This design was run with a modified .lib file in place of the original IHP SG13G2 PDK's. Gate delays, capacitances and power were changed (see the excerpt below), so these are not the results of the original IHP SG13G2. The PDK's .lef, .gds and wire RC files are unchanged.

==> src/rtl/adc_pkg.sv <==
// Shared definitions for the ADC sample capture path: frame width, buffer depth
// and the sample type carried between the shifter and the downstream FIFO.
package adc_pkg;

   localparam int ADC_DATA_W        = 12;
   localparam int SAMPLE_FIFO_DEPTH = 8;

   typedef logic [ADC_DATA_W-1:0] sample_t;

endpackage

==> src/rtl/adc_sample_buffer_if.sv <==
// Read-side handshake of the sample buffer. rd_data is meaningful only while
// rd_valid=1; a transfer happens on each sck edge where rd_valid && rd_ready.
interface adc_sample_buffer_if
   import adc_pkg::*;
#(
   parameter int DATA_W = ADC_DATA_W
);

   logic [DATA_W-1:0] rd_data;
   logic              rd_valid;
   logic              rd_ready;

   modport master (output rd_data, output rd_valid, input rd_ready);
   modport slave  (input rd_data, input rd_valid, output rd_ready);

endinterface

==> src/rtl/sample_fifo.sv <==
// Synchronous FIFO with explicit occupancy count; a push into a full FIFO is
// accepted only when a pop frees a slot in the same cycle.
module sample_fifo #(
   parameter int W     = 12,
   parameter int DEPTH = 8
) (
   input  logic                     clk,
   input  logic                     rst_n,
   input  logic                     push,
   input  logic [W-1:0]             din,
   input  logic                     pop,
   output logic [W-1:0]             dout,
   output logic [$clog2(DEPTH):0]   level,
   output logic                     full,
   output logic                     empty
);

   localparam int AW = $clog2(DEPTH);

   logic [W-1:0]  r_mem [DEPTH];
   logic [AW-1:0] r_wr_ptr;
   logic [AW-1:0] r_rd_ptr;
   logic [AW:0]   r_level;
   logic          w_push;
   logic          w_pop;

   assign empty  = (r_level == '0);
   assign full   = (r_level == (AW+1)'(DEPTH));
   assign w_pop  = pop && !empty;
   assign w_push = push && (!full || w_pop);

   // Head reads as zero while empty so the output is defined after reset.
   assign dout  = empty ? '0 : r_mem[r_rd_ptr];
   assign level = r_level;

   always_ff @(posedge clk) begin
      if (w_push) r_mem[r_wr_ptr] <= din;
   end

   always_ff @(posedge clk or negedge rst_n) begin
      if (!rst_n) begin
         r_wr_ptr <= '0;
         r_rd_ptr <= '0;
         r_level  <= '0;
      end else begin
         if (w_push) r_wr_ptr <= r_wr_ptr + AW'(1);
         if (w_pop)  r_rd_ptr <= r_rd_ptr + AW'(1);
         case ({w_push, w_pop})
            2'b10:   r_level <= r_level + (AW+1)'(1);
            2'b01:   r_level <= r_level - (AW+1)'(1);
            default: r_level <= r_level;
         endcase
      end
   end

endmodule

==> src/rtl/adc_sample_buffer.sv <==
// Assembles MSB-first ADC frames from sdi, commits complete frames into the
// sample FIFO on write_en, and keeps sticky overflow / frame-error status.
module adc_sample_buffer
   import adc_pkg::*;
#(
   parameter int DATA_W = ADC_DATA_W,
   parameter int DEPTH  = SAMPLE_FIFO_DEPTH
) (
   input  logic                     sck,
   input  logic                     reset,
   input  logic                     sdi,
   input  logic                     reading,
   input  logic                     write_en,
   input  logic                     clr_status,
   adc_sample_buffer_if.master      rd,
   output logic [$clog2(DEPTH):0]   level,
   output logic                     overflow,
   output logic                     frame_err
);

   localparam int CW = $clog2(DATA_W + 2);

   logic [DATA_W-1:0] r_shreg;
   logic [CW-1:0]     r_bitcnt;
   logic              r_overflow;
   logic              r_frame_err;

   logic              w_full_frame;
   logic              w_commit;
   logic              w_pop;
   logic              w_full;
   logic              w_empty;
   logic              w_set_ovf;
   logic              w_set_ferr;
   logic [DATA_W-1:0] w_dout;

   assign w_full_frame = (r_bitcnt == CW'(DATA_W));
   assign w_commit     = write_en && w_full_frame;
   assign w_pop        = !w_empty && rd.rd_ready;
   assign w_set_ovf    = w_commit && w_full && !w_pop;
   assign w_set_ferr   = write_en && !w_full_frame;

   // bitcnt saturates one past DATA_W so an over-long frame stays distinguishable.
   always_ff @(posedge sck or negedge reset) begin
      if (!reset) begin
         r_shreg  <= '0;
         r_bitcnt <= '0;
      end else if (write_en) begin
         r_bitcnt <= '0;
      end else if (reading) begin
         r_shreg <= {r_shreg[DATA_W-2:0], sdi};
         if (r_bitcnt != CW'(DATA_W + 1)) r_bitcnt <= r_bitcnt + CW'(1);
      end
   end

   // A set condition in the same cycle as clr_status wins.
   always_ff @(posedge sck or negedge reset) begin
      if (!reset) begin
         r_overflow  <= 1'b0;
         r_frame_err <= 1'b0;
      end else begin
         if (w_set_ovf)       r_overflow <= 1'b1;
         else if (clr_status) r_overflow <= 1'b0;
         if (w_set_ferr)      r_frame_err <= 1'b1;
         else if (clr_status) r_frame_err <= 1'b0;
      end
   end

   sample_fifo #(
      .W     (DATA_W),
      .DEPTH (DEPTH)
   ) u_fifo (
      .clk   (sck),
      .rst_n (reset),
      .push  (w_commit),
      .din   (r_shreg),
      .pop   (w_pop),
      .dout  (w_dout),
      .level (level),
      .full  (w_full),
      .empty (w_empty)
   );

   assign rd.rd_data  = w_dout;
   assign rd.rd_valid = !w_empty;
   assign overflow    = r_overflow;
   assign frame_err   = r_frame_err;

endmodule

==> src/flat_wrapper.sv <==
// flat-port wrapper written by rule: the top's interface ports become plain ports
module adc_sample_buffer_flat import adc_pkg::*;
#(
   parameter int DATA_W = ADC_DATA_W,
   parameter int DEPTH  = SAMPLE_FIFO_DEPTH
)
  (sck, reset, sdi, reading, write_en, clr_status, level, overflow, frame_err, rd_rd_data, rd_rd_valid, rd_rd_ready);
  adc_sample_buffer_if #(.DATA_W(DATA_W)) rd_i ();
  input  logic sck;
  input  logic reset;
  input  logic sdi;
  input  logic reading;
  input  logic write_en;
  input  logic clr_status;
  output logic [$clog2(DEPTH):0] level;
  output logic overflow;
  output logic frame_err;
  output wire logic [$bits(rd_i.rd_data)-1:0] rd_rd_data;
  output wire logic [$bits(rd_i.rd_valid)-1:0] rd_rd_valid;
  input wire logic [$bits(rd_i.rd_ready)-1:0] rd_rd_ready;
  assign rd_rd_data = rd_i.rd_data;
  assign rd_rd_valid = rd_i.rd_valid;
  assign rd_i.rd_ready = rd_rd_ready;
  adc_sample_buffer #(.DATA_W(DATA_W), .DEPTH(DEPTH)) u_core (.sck(sck), .reset(reset), .sdi(sdi), .reading(reading), .write_en(write_en), .clr_status(clr_status), .rd(rd_i), .level(level), .overflow(overflow), .frame_err(frame_err));
endmodule
==> config.mk <==
export PLATFORM = ihp-sg13g2
export DESIGN_NAME = adc_sample_buffer_flat
export DESIGN_NICKNAME = d
export VERILOG_FILES = /design/src/rtl/adc_pkg.sv /design/src/rtl/adc_sample_buffer_if.sv /design/src/rtl/sample_fifo.sv /design/src/rtl/adc_sample_buffer.sv /design/src/flat_wrapper.sv
export SDC_FILE = /design/constraint.sdc
export NUM_CORES = 1
export LEC_CHECK = 0
export BUFFER_PORTS_ARGS = -buffer_cell sg13g2_buf_2
export CAP_MARGIN = 20
export CELL_PAD_IN_SITES_DETAIL_PLACEMENT = 1
export CELL_PAD_IN_SITES_GLOBAL_PLACEMENT = 1
export CORE_AREA = 18 18 130 243
export DETAILED_ROUTE_END_ITERATION = 10
export DIE_AREA = 0 0 148 261
export GPL_TIMING_DRIVEN = 0
export LIB_FILES = /design/modified/sg13g2_stdcell_typ_1p20V_25C.lib
export PLACE_DENSITY_LB_ADDON = 0.1
export SLEW_MARGIN = 20
export SYNTH_ARGS = -nofsm -noshare
export SYNTH_HDL_FRONTEND = slang
export SYNTH_SLANG_ARGS = --single-unit
==> constraint.sdc <==
create_clock -name sck -period 1.9 [get_ports sck]
set_input_delay 0.285 -clock sck [delete_from_list [all_inputs] [get_ports sck]]
set_output_delay 0.285 -clock sck [all_outputs]
set_load 0.01 [all_outputs]
==> ihp-sg13g2_excerpts/config.mk <==
# From ihp-sg13g2/config.mk (excerpt)
# A value set with ?= is a default, which the design's own settings replace.
export DONT_USE_CELLS += \
sg13g2_lgcp_1 \
sg13g2_sighold \
sg13g2_slgcp_1 \
sg13g2_dfrbp_2
export CORE_MARGIN ?= 17.5
export PLACE_DENSITY ?= 0.65
export MIN_ROUTING_LAYER    ?= Metal2
export MAX_ROUTING_LAYER    ?= Metal5
==> ihp-sg13g2_excerpts/tech.lef <==
# From ihp-sg13g2/lef/sg13g2_tech.lef (excerpt)
LAYER Metal1
  TYPE ROUTING ;
  DIRECTION HORIZONTAL ;
  PITCH 0.42 ;
  WIDTH 0.16 ;
END Metal1
LAYER Metal2
  TYPE ROUTING ;
  DIRECTION VERTICAL ;
  PITCH 0.48 ;
  WIDTH 0.20 ;
END Metal2
LAYER Metal3
  TYPE ROUTING ;
  DIRECTION HORIZONTAL ;
  PITCH 0.42 ;
  WIDTH 0.20 ;
END Metal3
LAYER Metal4
  TYPE ROUTING ;
  DIRECTION VERTICAL ;
  PITCH 0.48 ;
  WIDTH 0.20 ;
END Metal4
LAYER Metal5
  TYPE ROUTING ;
  DIRECTION HORIZONTAL ;
  PITCH 0.42 ;
  WIDTH 0.20 ;
END Metal5
# From ihp-sg13g2/lef/sg13g2_stdcell.lef (excerpt)
SITE CoreSite
  CLASS CORE ;
  SIZE 0.48 BY 3.78 ;
END CoreSite
==> ihp-sg13g2_excerpts/setRC.tcl <==
# From ihp-sg13g2/setRC.tcl (excerpt)
# Resistance in kohm and capacitance in pF, per um of wire. Final timing uses extracted values instead.
set_layer_rc -layer Metal2 -resistance 2.53519E-03 -capacitance 1.69121E-04
set_layer_rc -layer Metal3 -resistance 1.54329E-03 -capacitance 1.82832E-04
set_layer_rc -layer Metal4 -resistance 6.31424E-04 -capacitance 1.66454E-04
set_layer_rc -layer Metal5 -resistance 6.84051E-04 -capacitance 8.57431E-05
set_wire_rc -signal -resistance 2.07259E-03 -capacitance 1.73072E-04
set_wire_rc -clock -resistance 2.48603E-03 -capacitance 1.44812E-04
==> ihp-sg13g2_excerpts/modified/cells.lib <==
/* Modified .lib (not the original IHP SG13G2 values) */
/* An excerpt, not the whole library; the values are the modified ones that the flow read. Cells:
   for some kinds of gate, the type with the most instances after synthesis (run 1). Some cells of
   the worst setup path after synthesis (run 1) are included. Delay tables are given for some arcs
   of that path, cut to the rows and columns near its slews and loads. Where several tables fit an
   arc's edges, the slowest sets its delay; tables that set no delay on this path are left out.
   Further tables are examples, with their first few index points only. Other cells, attributes and
   tables are omitted. */
/* /design/modified/sg13g2_stdcell_typ_1p20V_25C.lib (modified) */
library (sg13g2_stdcell_typ_1p20V_25C) {
  delay_model : table_lookup;
  capacitive_load_unit (1,pf);
  leakage_power_unit : "1pW";
  time_unit : "1ns";
  voltage_unit : "1V";
  input_threshold_pct_fall : 50;
  input_threshold_pct_rise : 50;
  nom_voltage : 1.2;
  output_threshold_pct_fall : 50;
  output_threshold_pct_rise : 50;
  slew_lower_threshold_pct_fall : 20;
  slew_lower_threshold_pct_rise : 20;
  slew_upper_threshold_pct_fall : 80;
  slew_upper_threshold_pct_rise : 80;
  power_lut_template (POWER_7x7ds1) {
    variable_1 : input_transition_time;
    variable_2 : total_output_net_capacitance;
  }
  lu_table_template (TIMING_DELAY_7x7ds1) {
    variable_1 : input_net_transition;
    variable_2 : total_output_net_capacitance;
  }
  power_lut_template (passive_POWER_7x1ds1) {
    variable_1 : input_transition_time;
  }
  cell (sg13g2_a21oi_1) {
    area : 9.072;
    cell_leakage_power : 104.174;
    pin (Y) {
      direction : "output";
      function : "!((A1*A2)+B1)";
      timing () {
        related_pin : "A1";
        timing_sense : negative_unate;
        timing_type : combinational;
        cell_rise (TIMING_DELAY_7x7ds1) {
          index_1 ("0.0186, 0.0966");
          index_2 ("0.001, 0.0234, 0.039");
          values ( \
            "0.0675507, 0.257332, 0.38698", \
            "0.104613, 0.304073, 0.434331" \
          );
        }
      }
    }
    pin (A1) {
      direction : "input";
      capacitance : 0.00283308;
    }
    pin (A2) {
      direction : "input";
      capacitance : 0.00286652;
    }
    pin (B1) {
      direction : "input";
      capacitance : 0.00270559;
    }
  }
  cell (sg13g2_and4_1) {
    area : 14.5152;
    cell_leakage_power : 223.306;
    pin (X) {
      direction : "output";
      function : "(A*B*C*D)";
      timing () {
        related_pin : "A";
        timing_sense : positive_unate;
        timing_type : combinational;
        cell_rise (TIMING_DELAY_7x7ds1) {
          index_1 ("0.0186, 0.0966");
          index_2 ("0.001, 0.0234");
          values ( \
            "0.201396, 0.348071", \
            "0.254632, 0.402521" \
          );
        }
      }
    }
    pin (A) {
      direction : "input";
      capacitance : 0.00263044;
    }
    pin (B) {
      direction : "input";
      capacitance : 0.00277033;
    }
    pin (C) {
      direction : "input";
      capacitance : 0.00276522;
    }
    pin (D) {
      direction : "input";
      capacitance : 0.00277406;
    }
  }
  cell (sg13g2_buf_1) {
    area : 7.2576;
    cell_leakage_power : 129.071;
    pin (X) {
      direction : "output";
      function : "A";
      internal_power () {
        related_pin : "A";
        rise_power (POWER_7x7ds1) {
          index_1 ("0.0186, 0.0966, 0.174");
          index_2 ("0.001, 0.0234");
          values ( \
            "0.00548584, 0.00587944", \
            "0.00522533, 0.00554795", \
            "0.0052618, 0.00549847" \
          );
        }
      }
    }
    pin (A) {
      direction : "input";
      capacitance : 0.00219549;
    }
  }
  cell (sg13g2_buf_4) {
    area : 14.5152;
    pin (X) {
      direction : "output";
      function : "A";
      timing () {
        related_pin : "A";
        timing_sense : positive_unate;
        timing_type : combinational;
        cell_fall (TIMING_DELAY_7x7ds1) {
          index_1 ("0.0966, 0.174");
          index_2 ("0.001, 0.0936");
          values ( \
            "0.130797, 0.216222", \
            "0.163128, 0.251286" \
          );
        }
      }
    }
    pin (A) {
      direction : "input";
      capacitance : 0.00359109;
    }
  }
  cell (sg13g2_dfrbpq_1) {
    area : 48.9888;
    cell_leakage_power : 668.776;
    pin (Q) {
      direction : "output";
      function : "IQ";
      timing () {
        related_pin : "CLK";
        timing_sense : non_unate;
        timing_type : rising_edge;
        cell_fall (TIMING_DELAY_7x7ds1) {
          index_1 ("0.0186, 0.0966");
          index_2 ("0.001, 0.0234, 0.039");
          values ( \
            "0.183599, 0.24885, 0.29004", \
            "0.228354, 0.293755, 0.335108" \
          );
        }
      }
    }
    pin (CLK) {
      direction : "input";
      capacitance : 0.00307434;
      internal_power () {
        rise_power (passive_POWER_7x1ds1) {
          index_1 ("0.0186, 0.0966, 0.174");
          values ( \
            "0.00938978, 0.00906142, 0.00908386" \
          );
        }
      }
    }
    pin (D) {
      direction : "input";
      capacitance : 0.00157578;
    }
    pin (RESET_B) {
      direction : "input";
      capacitance : 0.00564619;
    }
    ff (IQ,IQN) {
      clear : "RESET_B'";
      clocked_on : "CLK";
      next_state : "D";
    }
  }
  cell (sg13g2_inv_1) {
    area : 5.4432;
    cell_leakage_power : 55.4428;
    pin (Y) {
      direction : "output";
      function : "!(A)";
      timing () {
        related_pin : "A";
        timing_sense : negative_unate;
        timing_type : combinational;
        cell_rise (TIMING_DELAY_7x7ds1) {
          index_1 ("0.0186, 0.0966, 0.174");
          index_2 ("0.001, 0.0234");
          values ( \
            "0.0318753, 0.13159", \
            "0.0617418, 0.197437", \
            "0.0766619, 0.249597" \
          );
        }
      }
    }
    pin (A) {
      direction : "input";
      capacitance : 0.00246601;
    }
  }
  cell (sg13g2_mux2_1) {
    area : 18.144;
    cell_leakage_power : 226.632;
    pin (X) {
      direction : "output";
      function : "(!S*A0)+(S*A1)";
      timing () {
        related_pin : "S";
        timing_sense : negative_unate;
        timing_type : combinational;
        when : "(A0 * !A1)";
        cell_fall (TIMING_DELAY_7x7ds1) {
          index_1 ("0.0186, 0.0966");
          index_2 ("0.001, 0.0234, 0.039");
          values ( \
            "0.245334, 0.362291, 0.426235", \
            "0.304426, 0.421255, 0.485415" \
          );
        }
      }
      internal_power () {
        related_pin : "S";
        rise_power (POWER_7x7ds1) {
          index_1 ("0.0186, 0.0966");
          index_2 ("0.001, 0.0234");
          values ( \
            "0.0102568, 0.0106868", \
            "0.0101535, 0.0105618" \
          );
        }
      }
    }
    pin (A0) {
      direction : "input";
      capacitance : 0.00305861;
    }
    pin (A1) {
      direction : "input";
      capacitance : 0.00317307;
    }
    pin (S) {
      direction : "input";
      capacitance : 0.00555534;
    }
  }
  cell (sg13g2_nand2_1) {
    area : 7.2576;
    cell_leakage_power : 87.7452;
    pin (Y) {
      direction : "output";
      function : "!(A*B)";
    }
    pin (A) {
      direction : "input";
      capacitance : 0.00245304;
    }
    pin (B) {
      direction : "input";
      capacitance : 0.0025314;
    }
  }
  cell (sg13g2_nand2b_2) {
    area : 14.5152;
    pin (Y) {
      direction : "output";
      function : "!(!A_N*B)";
      timing () {
        related_pin : "A_N";
        timing_sense : positive_unate;
        timing_type : combinational;
        cell_fall (TIMING_DELAY_7x7ds1) {
          index_1 ("0.0186, 0.0966");
          index_2 ("0.001, 0.0468");
          values ( \
            "0.131373, 0.293643", \
            "0.190924, 0.353544" \
          );
        }
      }
    }
    pin (A_N) {
      direction : "input";
      capacitance : 0.00186973;
    }
    pin (B) {
      direction : "input";
      capacitance : 0.00477331;
    }
  }
  cell (sg13g2_nor2_1) {
    area : 7.2576;
    cell_leakage_power : 82.9235;
    pin (Y) {
      direction : "output";
      function : "!(A+B)";
      timing () {
        related_pin : "A";
        timing_sense : negative_unate;
        timing_type : combinational;
        cell_rise (TIMING_DELAY_7x7ds1) {
          index_1 ("0.0186, 0.0966");
          index_2 ("0.001, 0.0234");
          values ( \
            "0.0532738, 0.219605", \
            "0.0833255, 0.259131" \
          );
        }
      }
    }
    pin (A) {
      direction : "input";
      capacitance : 0.00328393;
    }
    pin (B) {
      direction : "input";
      capacitance : 0.00315258;
    }
  }
  cell (sg13g2_o21ai_1) {
    area : 9.072;
    cell_leakage_power : 221.62;
    pin (Y) {
      direction : "output";
      function : "!((A1+A2)*B1)";
      timing () {
        related_pin : "A1";
        timing_sense : negative_unate;
        timing_type : combinational;
        cell_rise (TIMING_DELAY_7x7ds1) {
          index_1 ("0.0186, 0.0966");
          index_2 ("0.001, 0.0234, 0.039");
          values ( \
            "0.116304, 0.389111, 0.575912", \
            "0.165906, 0.445496, 0.632789" \
          );
        }
      }
    }
    pin (A1) {
      direction : "input";
      capacitance : 0.003911;
    }
    pin (A2) {
      direction : "input";
      capacitance : 0.0038751;
    }
    pin (B1) {
      direction : "input";
      capacitance : 0.00372317;
    }
  }
  cell (sg13g2_or4_1) {
    area : 14.5152;
    cell_leakage_power : 152.654;
    pin (X) {
      direction : "output";
      function : "(A+B+C+D)";
      timing () {
        related_pin : "D";
        timing_sense : positive_unate;
        timing_type : combinational;
        cell_fall (TIMING_DELAY_7x7ds1) {
          index_1 ("0.0186, 0.0966, 0.174");
          index_2 ("0.001, 0.0234");
          values ( \
            "0.226554, 0.366177", \
            "0.268187, 0.40838", \
            "0.306782, 0.447617" \
          );
        }
      }
    }
    pin (A) {
      direction : "input";
      capacitance : 0.00302778;
    }
    pin (B) {
      direction : "input";
      capacitance : 0.00292167;
    }
    pin (C) {
      direction : "input";
      capacitance : 0.00288334;
    }
    pin (D) {
      direction : "input";
      capacitance : 0.00278728;
    }
  }
  cell (sg13g2_tiehi) {
    area : 7.2576;
    cell_leakage_power : 101.035;
    pin (L_HI) {
      direction : "output";
      function : "1";
    }
  }
  cell (sg13g2_xnor2_1) {
    area : 14.5152;
    cell_leakage_power : 317.47;
    pin (Y) {
      direction : "output";
      function : "!(A^B)";
      timing () {
        related_pin : "A";
        timing_sense : non_unate;
        timing_type : combinational;
        cell_rise (TIMING_DELAY_7x7ds1) {
          index_1 ("0.0186, 0.0966, 0.174");
          index_2 ("0.001, 0.0234, 0.039");
          values ( \
            "0.107704, 0.369102, 0.547167", \
            "0.162237, 0.432794, 0.61158", \
            "0.196113, 0.487807, 0.668137" \
          );
        }
      }
    }
    pin (A) {
      direction : "input";
      capacitance : 0.00635262;
    }
    pin (B) {
      direction : "input";
      capacitance : 0.00574979;
    }
  }
}
(results with the modified .lib)
# == Cells and area after synthesis (run 1), for the excerpt's cell types ==
# synth_cells_by_type
cell,count,area_um2
dfrbpq_1,124,6074.6
mux2_1,110,1995.8
buf_1,21,152.4
nand2_1,17,123.4
buf_4,16,232.2
a21oi_1,15,136.1
xnor2_1,7,101.6
nor2_1,7,50.8
o21ai_1,6,54.4
inv_1,4,21.8
and4_1,2,29.0
or4_1,2,29.0
nand2b_2,1,14.5
tiehi,1,7.3
other types (21),93,1950.4
all cells,426,10973.4

# == Cell delays on the worst setup path before layout (run 1) ==
# No wires, ideal clock.
# synth_path_start
kind,flip-flop to flip-flop
launch_clock_arrival_ns,0.0000
# synth_arcs
cell,pins,edge_in_out,input_transition_ns,fanout,load_cap_pF,arc_delay_ns
dfrbpq_1,CLK to Q,rise to fall,0.0000,2,0.0263,0.2457
buf_16,A to X,fall to fall,0.1038,9,0.0268,0.1403
nand2b_2,A_N to Y,fall to fall,0.0314,3,0.0094,0.1708
or4_1,D to X,fall to fall,0.0926,4,0.0114,0.3310
buf_4,A to X,fall to fall,0.1108,10,0.0259,0.1599
nand4_1,B to Y,fall to rise,0.0490,1,0.0037,0.0794
buf_4,A to X,rise to rise,0.0691,3,0.0280,0.1574
buf_16,A to X,rise to rise,0.0609,10,0.0561,0.1145
mux2_1,S to X,rise to fall,0.0388,1,0.0016,0.2637
# synth_path_end
t_arrival_ns,1.6626
required_time_ns,1.7423
setup_slack_ns,0.0797

(results with the modified .lib)
==> impl_metrics.ini, run 1 <==
[critical_path]
rr_worst_depth = 10
endpoint = rd_rd_data[2]
cp_max_fo = 8
critPathLaunchType = flip-flop
path_class = flip-flop to output pin
r2r-start = u_core.r_bitcnt[1]
reg2reg_to = u_core.u_fifo.r_mem[7][2]
crit_required_ps = 1620
arrival_ps = 1990
r2r_slack_ps = -180
worstSetupEndpointType = output pin
critPathLaunch = u_core.u_fifo.r_rd_ptr[0]

[power]
pwr-share-seq = 0.360
power.internal_mw = 7.012
p_sw_mw = 2.093
p_total_mw = 9.106
comb_power_share = 0.254
power.leakage_nw = 1025
ir_drop_mv = 5.331
swShare = 0.2298
powerDensity_nw_per_um2 = 582.1
pwr-share-clk = 0.386

[floorplan]
die_area_um2 = 38630
ioPinCount = 26
die_x_um = 148
taps = 0
initial_utilization = 0.4418
dieHeight_um = 261
core-area_um2 = 24840
row_count = 59

[timing]
rsz0062_at_grt = true
period_share = 1.196
relSlewSlack = 0.8293
slew_violations = 0
fin_crit_ps = 2272
tightest_slew_ps = 428.1
setup_viol = 99
whs_ps = 16.93
setup_ws_ps = -372.2
finClkSkew_ps = 10.57
fmax_mhz = 440.1
drv_fanout = 1
hold_violations = 0

[route]
ant_nets = 0
post_drt_via_cell_ratio = 5.993
first_pass_iters = 4
drt_iter0_drc = 165
drc = 0
wire_per_inst_um = 36.36
routed_wl_um = 25200
num_vias = 4153

[global_route]
grt_pass1_vias = 4404
grt.overflow.total = 0
grt_usage = 0.08952
grt_pass1_wl_um = 36420
antenna_found_initial = 0
grt_max_degree = 17

[clock_tree]
clock_tree.root_cell = buf_8
h-tree-depth = 5
clk_latency_ps = 500
tritoncts = built
cts_sinks = 124
cts_buffers = 49
cts_buffer_depth = 3
cts.clk_slew.worst_paths_ps = 30

[logic_synthesis]
synth.distinct_cells = 35
synth_warnings = 1
synth-xor-area-share = 0.01190
synth_comb_area_leader = multiplexers
synth_cells = 426
ys_seq_area_frac = 0.5536
synth_flop_cell = dfrbpq_1
synth_compound_area_frac = 0.02050
synth-seq-cells = 124
synthMuxAreaShare = 0.2652
yosys.area_share.simple = 0.06829
synth_area_per_cell_um2 = 25.76
synth_area_um2 = 10970

[place]
pre_cts_ws_ps = -1350
place.gp.congestion = 0.4537
portBuffers = 23
dp_cells = 584
hpwlAfterDp_um = 15490

[run]
cap_violations = 0

[layout]
final.fill_count = 1344
fin_cells = 693
area_growth_pct = 42.56
register_area_um2 = 6087
multi_input_area_um2 = 4115
num_antenna_cells = 0
drive_above_1_share = 0.2843
nNetsFinal = 698

[status]
status = complete, but fails checks
violations = fanout limit, setup timing

[hold_path]
hold_path.class = primary input to flip-flop
## power by group through the flow
stage,combinational (mW),clock (mW),sequential (mW)
floorplan,1.28,0,3.28
global placement,1.66,0,3.27
detailed placement,1.84,0,3.28
CTS,2.17,3.52,3.28
global route,2.44,3.67,3.29
finish,2.31,3.51,3.28
## layout by cell type, fill, tap and decap left out, types with 7 or more instances in the layout
cell      count
dfrbpq_2      7
buf_16       47
mux4_1       24
dfrbpq_1    117
mux2_1      110
tiehi        96
buf_2        26
buf_8        65
nand4_1      10
buf_4        22
nand2_2      11
buf_1        62
a21oi_2      11
nor2_1        7
xnor2_1       7
nand2b_1     15
## worst min-delay path by stage
stage	startpoint	to	slack [ps]	cells past startpoint
4_1_cts	clr_status	u_core.frame_err	20	2
5_1_grt	clr_status	u_core.frame_err	8	2
3_3_place_gp	u_core.frame_err	u_core.frame_err	390	2
3_5_place_dp	u_core.overflow	u_core.overflow	410	2
6_report	clr_status	u_core.frame_err	20	2
2_1_floorplan	reset	u_core.frame_err	400	0
## cell families (layout without fill, tap and decap cells)
family,after synthesis,count (layout)
AND/OR/NAND/NOR,77,77
AO/OA/AOI/OAI,24,24
flip-flops,124,124
multiplexers,134,134
buffers and inverters,57,229
other,1,96
XOR/XNOR,9,9
## metal layers
metal	GRT usage	vias up	wire length [um]	part of all wire
Metal2	0.2467	2017	15150	0.60
Metal5	0	-	0	0
Metal1	-	2087	-	-
Metal3	0.1231	49	9798	0.39
Metal4	0.001516	0	250	0.0099
## worst max-delay path, cell delays in order, from the launching register on
cell and delay [ps]:
dfrbpq_2 250, buf_16 120, buf_16 90, buf_16 110, buf_1 140, mux4_1 450, nand2_2 90, a21oi_1 100
buf_2 130
## metrics by stage
step	area, um2	setup TNS [ps]	util
6_report	15640	-11110	0.6299
3_3_place_gp	11870	-10480	0.4780
5_1_grt	15640	-24530	0.6299
4_1_cts	15180	-15990	0.6113
2_1_floorplan	11660	0	-
3_5_place_dp	12160	-84030	0.4897
## cell type report
type | count | area share
clock buffer | 53 | 0.09986
tie | 96 | 0.04454
buffer | 47 | 0.05857
timing repair buffer | 124 | 0.1422
sequential | 124 | 0.3891
multi-input combinational | 244 | 0.2630
inverter | 5 | 0.002668
## synthesized netlist by cell type, types with 3 or more instances
| cell | count | share of area |
|---|---|---|
| buf_1 | 21 | 0.014 |
| buf_4 | 16 | 0.021 |
| buf_8 | 5 | 0.011 |
| inv_1 | 4 | 0.0020 |
| buf_2 | 3 | 0.0025 |
| nand2b_1 | 15 | 0.012 |
| nand4_1 | 10 | 0.0099 |
| o21ai_1 | 6 | 0.0050 |
| mux2_1 | 110 | 0.18 |
| nand2_1 | 17 | 0.011 |
| a21oi_1 | 15 | 0.012 |
| nor2_1 | 7 | 0.0046 |
| dfrbpq_1 | 124 | 0.55 |
| xnor2_1 | 7 | 0.0093 |
| buf_16 | 7 | 0.029 |
| nand3_1 | 4 | 0.0033 |
| mux4_1 | 24 | 0.083 |
| nand3b_1 | 3 | 0.0035 |
| nor2b_1 | 4 | 0.0033 |
## registers in the layout, summed over array words and instances, names as in the netlist
register,count
u_core.frame_err,1
u_core.overflow,1
u_core.r_bitcnt,4
u_core.r_shreg,12
u_core.u_fifo.level,4
u_core.u_fifo.r_mem,96
u_core.u_fifo.r_rd_ptr,3
u_core.u_fifo.r_wr_ptr,3
## what timing repair did
action | 4_1_cts | 5_1_grt
setup buffers | 34 | 30
endpoints found under the setup margin | 119 | 112
pin swaps | 19 | 21
endpoints found under the hold margin | 1 | 0
gates resized for setup | 138 | 46
hold buffers | 2 | 0
Note: power is estimated with default switching activity, not from simulation.
==> run 2: changes to the inputs <==
- SETUP_SLACK_MARGIN: not set -> 0.05
(results with the modified .lib)
==> impl_metrics.ini, run 2 (synthesis gave the netlist of run 1 again) <==
[status]
status = complete, but fails checks
violations = fanout limit, setup timing

[global_route]
grt_usage = 0.08947
antenna_found_initial = 0
grt_pass1_wl_um = 36410
grt.overflow.total = 0
grt_max_degree = 17
grt_pass1_vias = 4429

[hold_path]
hold_depth = 2
hold_path.class = primary input to flip-flop
hold_start = clr_status
min_to = u_core.frame_err

[layout]
max_flop_register = u_core.u_fifo.r_mem
nNetsFinal = 693
num_antenna_cells = 0
drive_above_1_share = 0.2834
final.fill_count = 1334
final_common_cell = dfrbpq_1
area_growth_pct = 42.81
multi_input_area_um2 = 4115
layout_common_cells = 117 x dfrbpq_1, 110 x mux2_1, 96 x tiehi, 60 x buf_8, 59 x buf_1
largest_reg_flops = 96
reg_top3 = u_core.u_fifo.r_mem (96), u_core.r_shreg (12)
register_area_um2 = 6087

[clock_tree]
cts_buffers = 49
clock_tree.root_cell = buf_8
cts.clk_slew.worst_paths_ps = 30
cts_buffer_depth = 3
tritoncts = built
h-tree-depth = 5
cts_sinks = 124
clk_latency_ps = 500

[run]
cap_violations = 0

[place]
place.gp.congestion = 0.4537
hpwlAfterDp_um = 15490
pre_cts_ws_ps = -1350
portBuffers = 23

[critical_path]
arrival_ps = 1960
path_class = flip-flop to output pin
r2r_slack_ps = -230
cpPeakStageDelay_ps = 440
cp_max_fo = 8
critPathBufInv = 5
cp_top_family = buffers and inverters
reg2reg_to = u_core.u_fifo.r_mem[6][2]
cpMostUsedCell = buf_16
crit_slowest_cell = mux4_1
r2r-start = u_core.u_fifo.level[1]
path_cells = buf_16, buf_16, buf_16, buf_1, mux4_1, nand2_2, a21oi_1, buf_2
critPathLaunchType = flip-flop
crit_required_ps = 1620
worstSetupEndpointType = output pin
rr_worst_depth = 9

[timing]
drv_fanout = 1
fin_crit_ps = 2249
hold_violations = 0
finClkSkew_ps = 11.19
fmax_mhz = 444.6
relSlewSlack = 0.8264
setup_ws_ps = -349.1
period_share = 1.184
setup_viol = 107
whs_ps = 15.37
rsz0062_at_grt = true
tightest_slew_ps = 435.3
fin_setup_tns_ps = -15410
slew_violations = 0

[power]
power.leakage_nw = 1028
powerDensity_nw_per_um2 = 580.0
ir_drop_mv = 6.050
p_total_mw = 9.088

[floorplan]
dieHeight_um = 261
taps = 0
initial_utilization = 0.4418
core-area_um2 = 24840
ioPinCount = 26
row_count = 59
die_x_um = 148
die_area_um2 = 38630

[route]
num_vias = 4219
wire_per_inst_um = 37.83
drt_iter0_drc = 188
routed_wl_um = 26030
post_drt_via_cell_ratio = 6.132
ant_nets = 0
drc = 0
first_pass_iters = 4
[run 2: changes by cell type in the layout (fill, tap and decap cells not counted)]
cell,delta
buf_16,+4
buf_8,-5
buf_4,-1
buf_1,-3
[run 2: what timing repair did]
| action | in CTS | in global routing |
|---|---|---|
| setup endpoints to repair | 119 | 113 |
| pin swaps | 19 | 18 |
| gates resized for setup | 142 | 42 |
| hold buffers | 2 | 0 |
| hold endpoints to repair | 1 | 0 |
| setup buffers | 35 | 25 |
[run 2: final cells by class]
| cell class | instances | share of cell area |
|---|---|---|
| inverters | 5 | 0.002663 |
| clock buffers | 53 | 0.09969 |
| tie cells | 96 | 0.04446 |
| multi-input cells | 244 | 0.2626 |
| plain buffers | 47 | 0.06090 |
| flip-flops and latches | 124 | 0.3884 |
| repair buffers | 119 | 0.1413 |
[run 2: worst max-delay path by stage]
| stage | start | endpoint | slack, ps | cells after the start |
|---|---|---|---|---|
| 5_1_grt | u_core.u_fifo.r_rd_ptr[0] | rd_rd_data[2] | -480 | 8 |
| 3_5_place_dp | u_core.u_fifo.r_rd_ptr[0] | rd_rd_data[8] | -1350 | 8 |
| 3_3_place_gp | u_core.u_fifo.r_rd_ptr[1] | rd_rd_data[9] | -400 | 6 |
| 4_1_cts | u_core.u_fifo.r_rd_ptr[0] | rd_rd_data[8] | -360 | 8 |
| 2_1_floorplan | u_core.u_fifo.level[1] | u_core.u_fifo.r_mem[7][10] | 80 | 8 |
| 6_report | u_core.u_fifo.r_rd_ptr[0] | rd_rd_data[2] | -350 | 8 |
[run 2: worst reg2reg max path: cells and delay by family (launching register included)]
kind	cells	stage delay, ps
mux	1	270
flops	1	240
buf+inv	5	660
simple gates	3	790
[run 2: power by group]
part | internal [mW] | switching (mW) | total, mW
Clock | 2.47 | 1.03 | 3.51
Combinational | 1.31 | 0.970 | 2.28
Sequential | 3.21 | 0.0862 | 3.30
Total | 7.00 | 2.09 | 9.09
[run 2: per-layer routing]
layer | up-vias | wire (um) | global-route usage
Metal2 | 2056 | 15560 | 0.2457
Metal4 | 2 | 573 | 0.002332
Metal1 | 2075 | - | -
Metal5 | - | 18 | 0
Metal3 | 86 | 9874 | 0.1231
[run 2: stage by stage]
step	util	instances	cell area, um2
after floorplan	-	521	11660
after global placement	0.4780	544	11870
after detailed placement	0.4897	584	12160
after CTS	0.6120	671	15200
after global routing	0.6310	688	15670
final	0.6310	688	15670
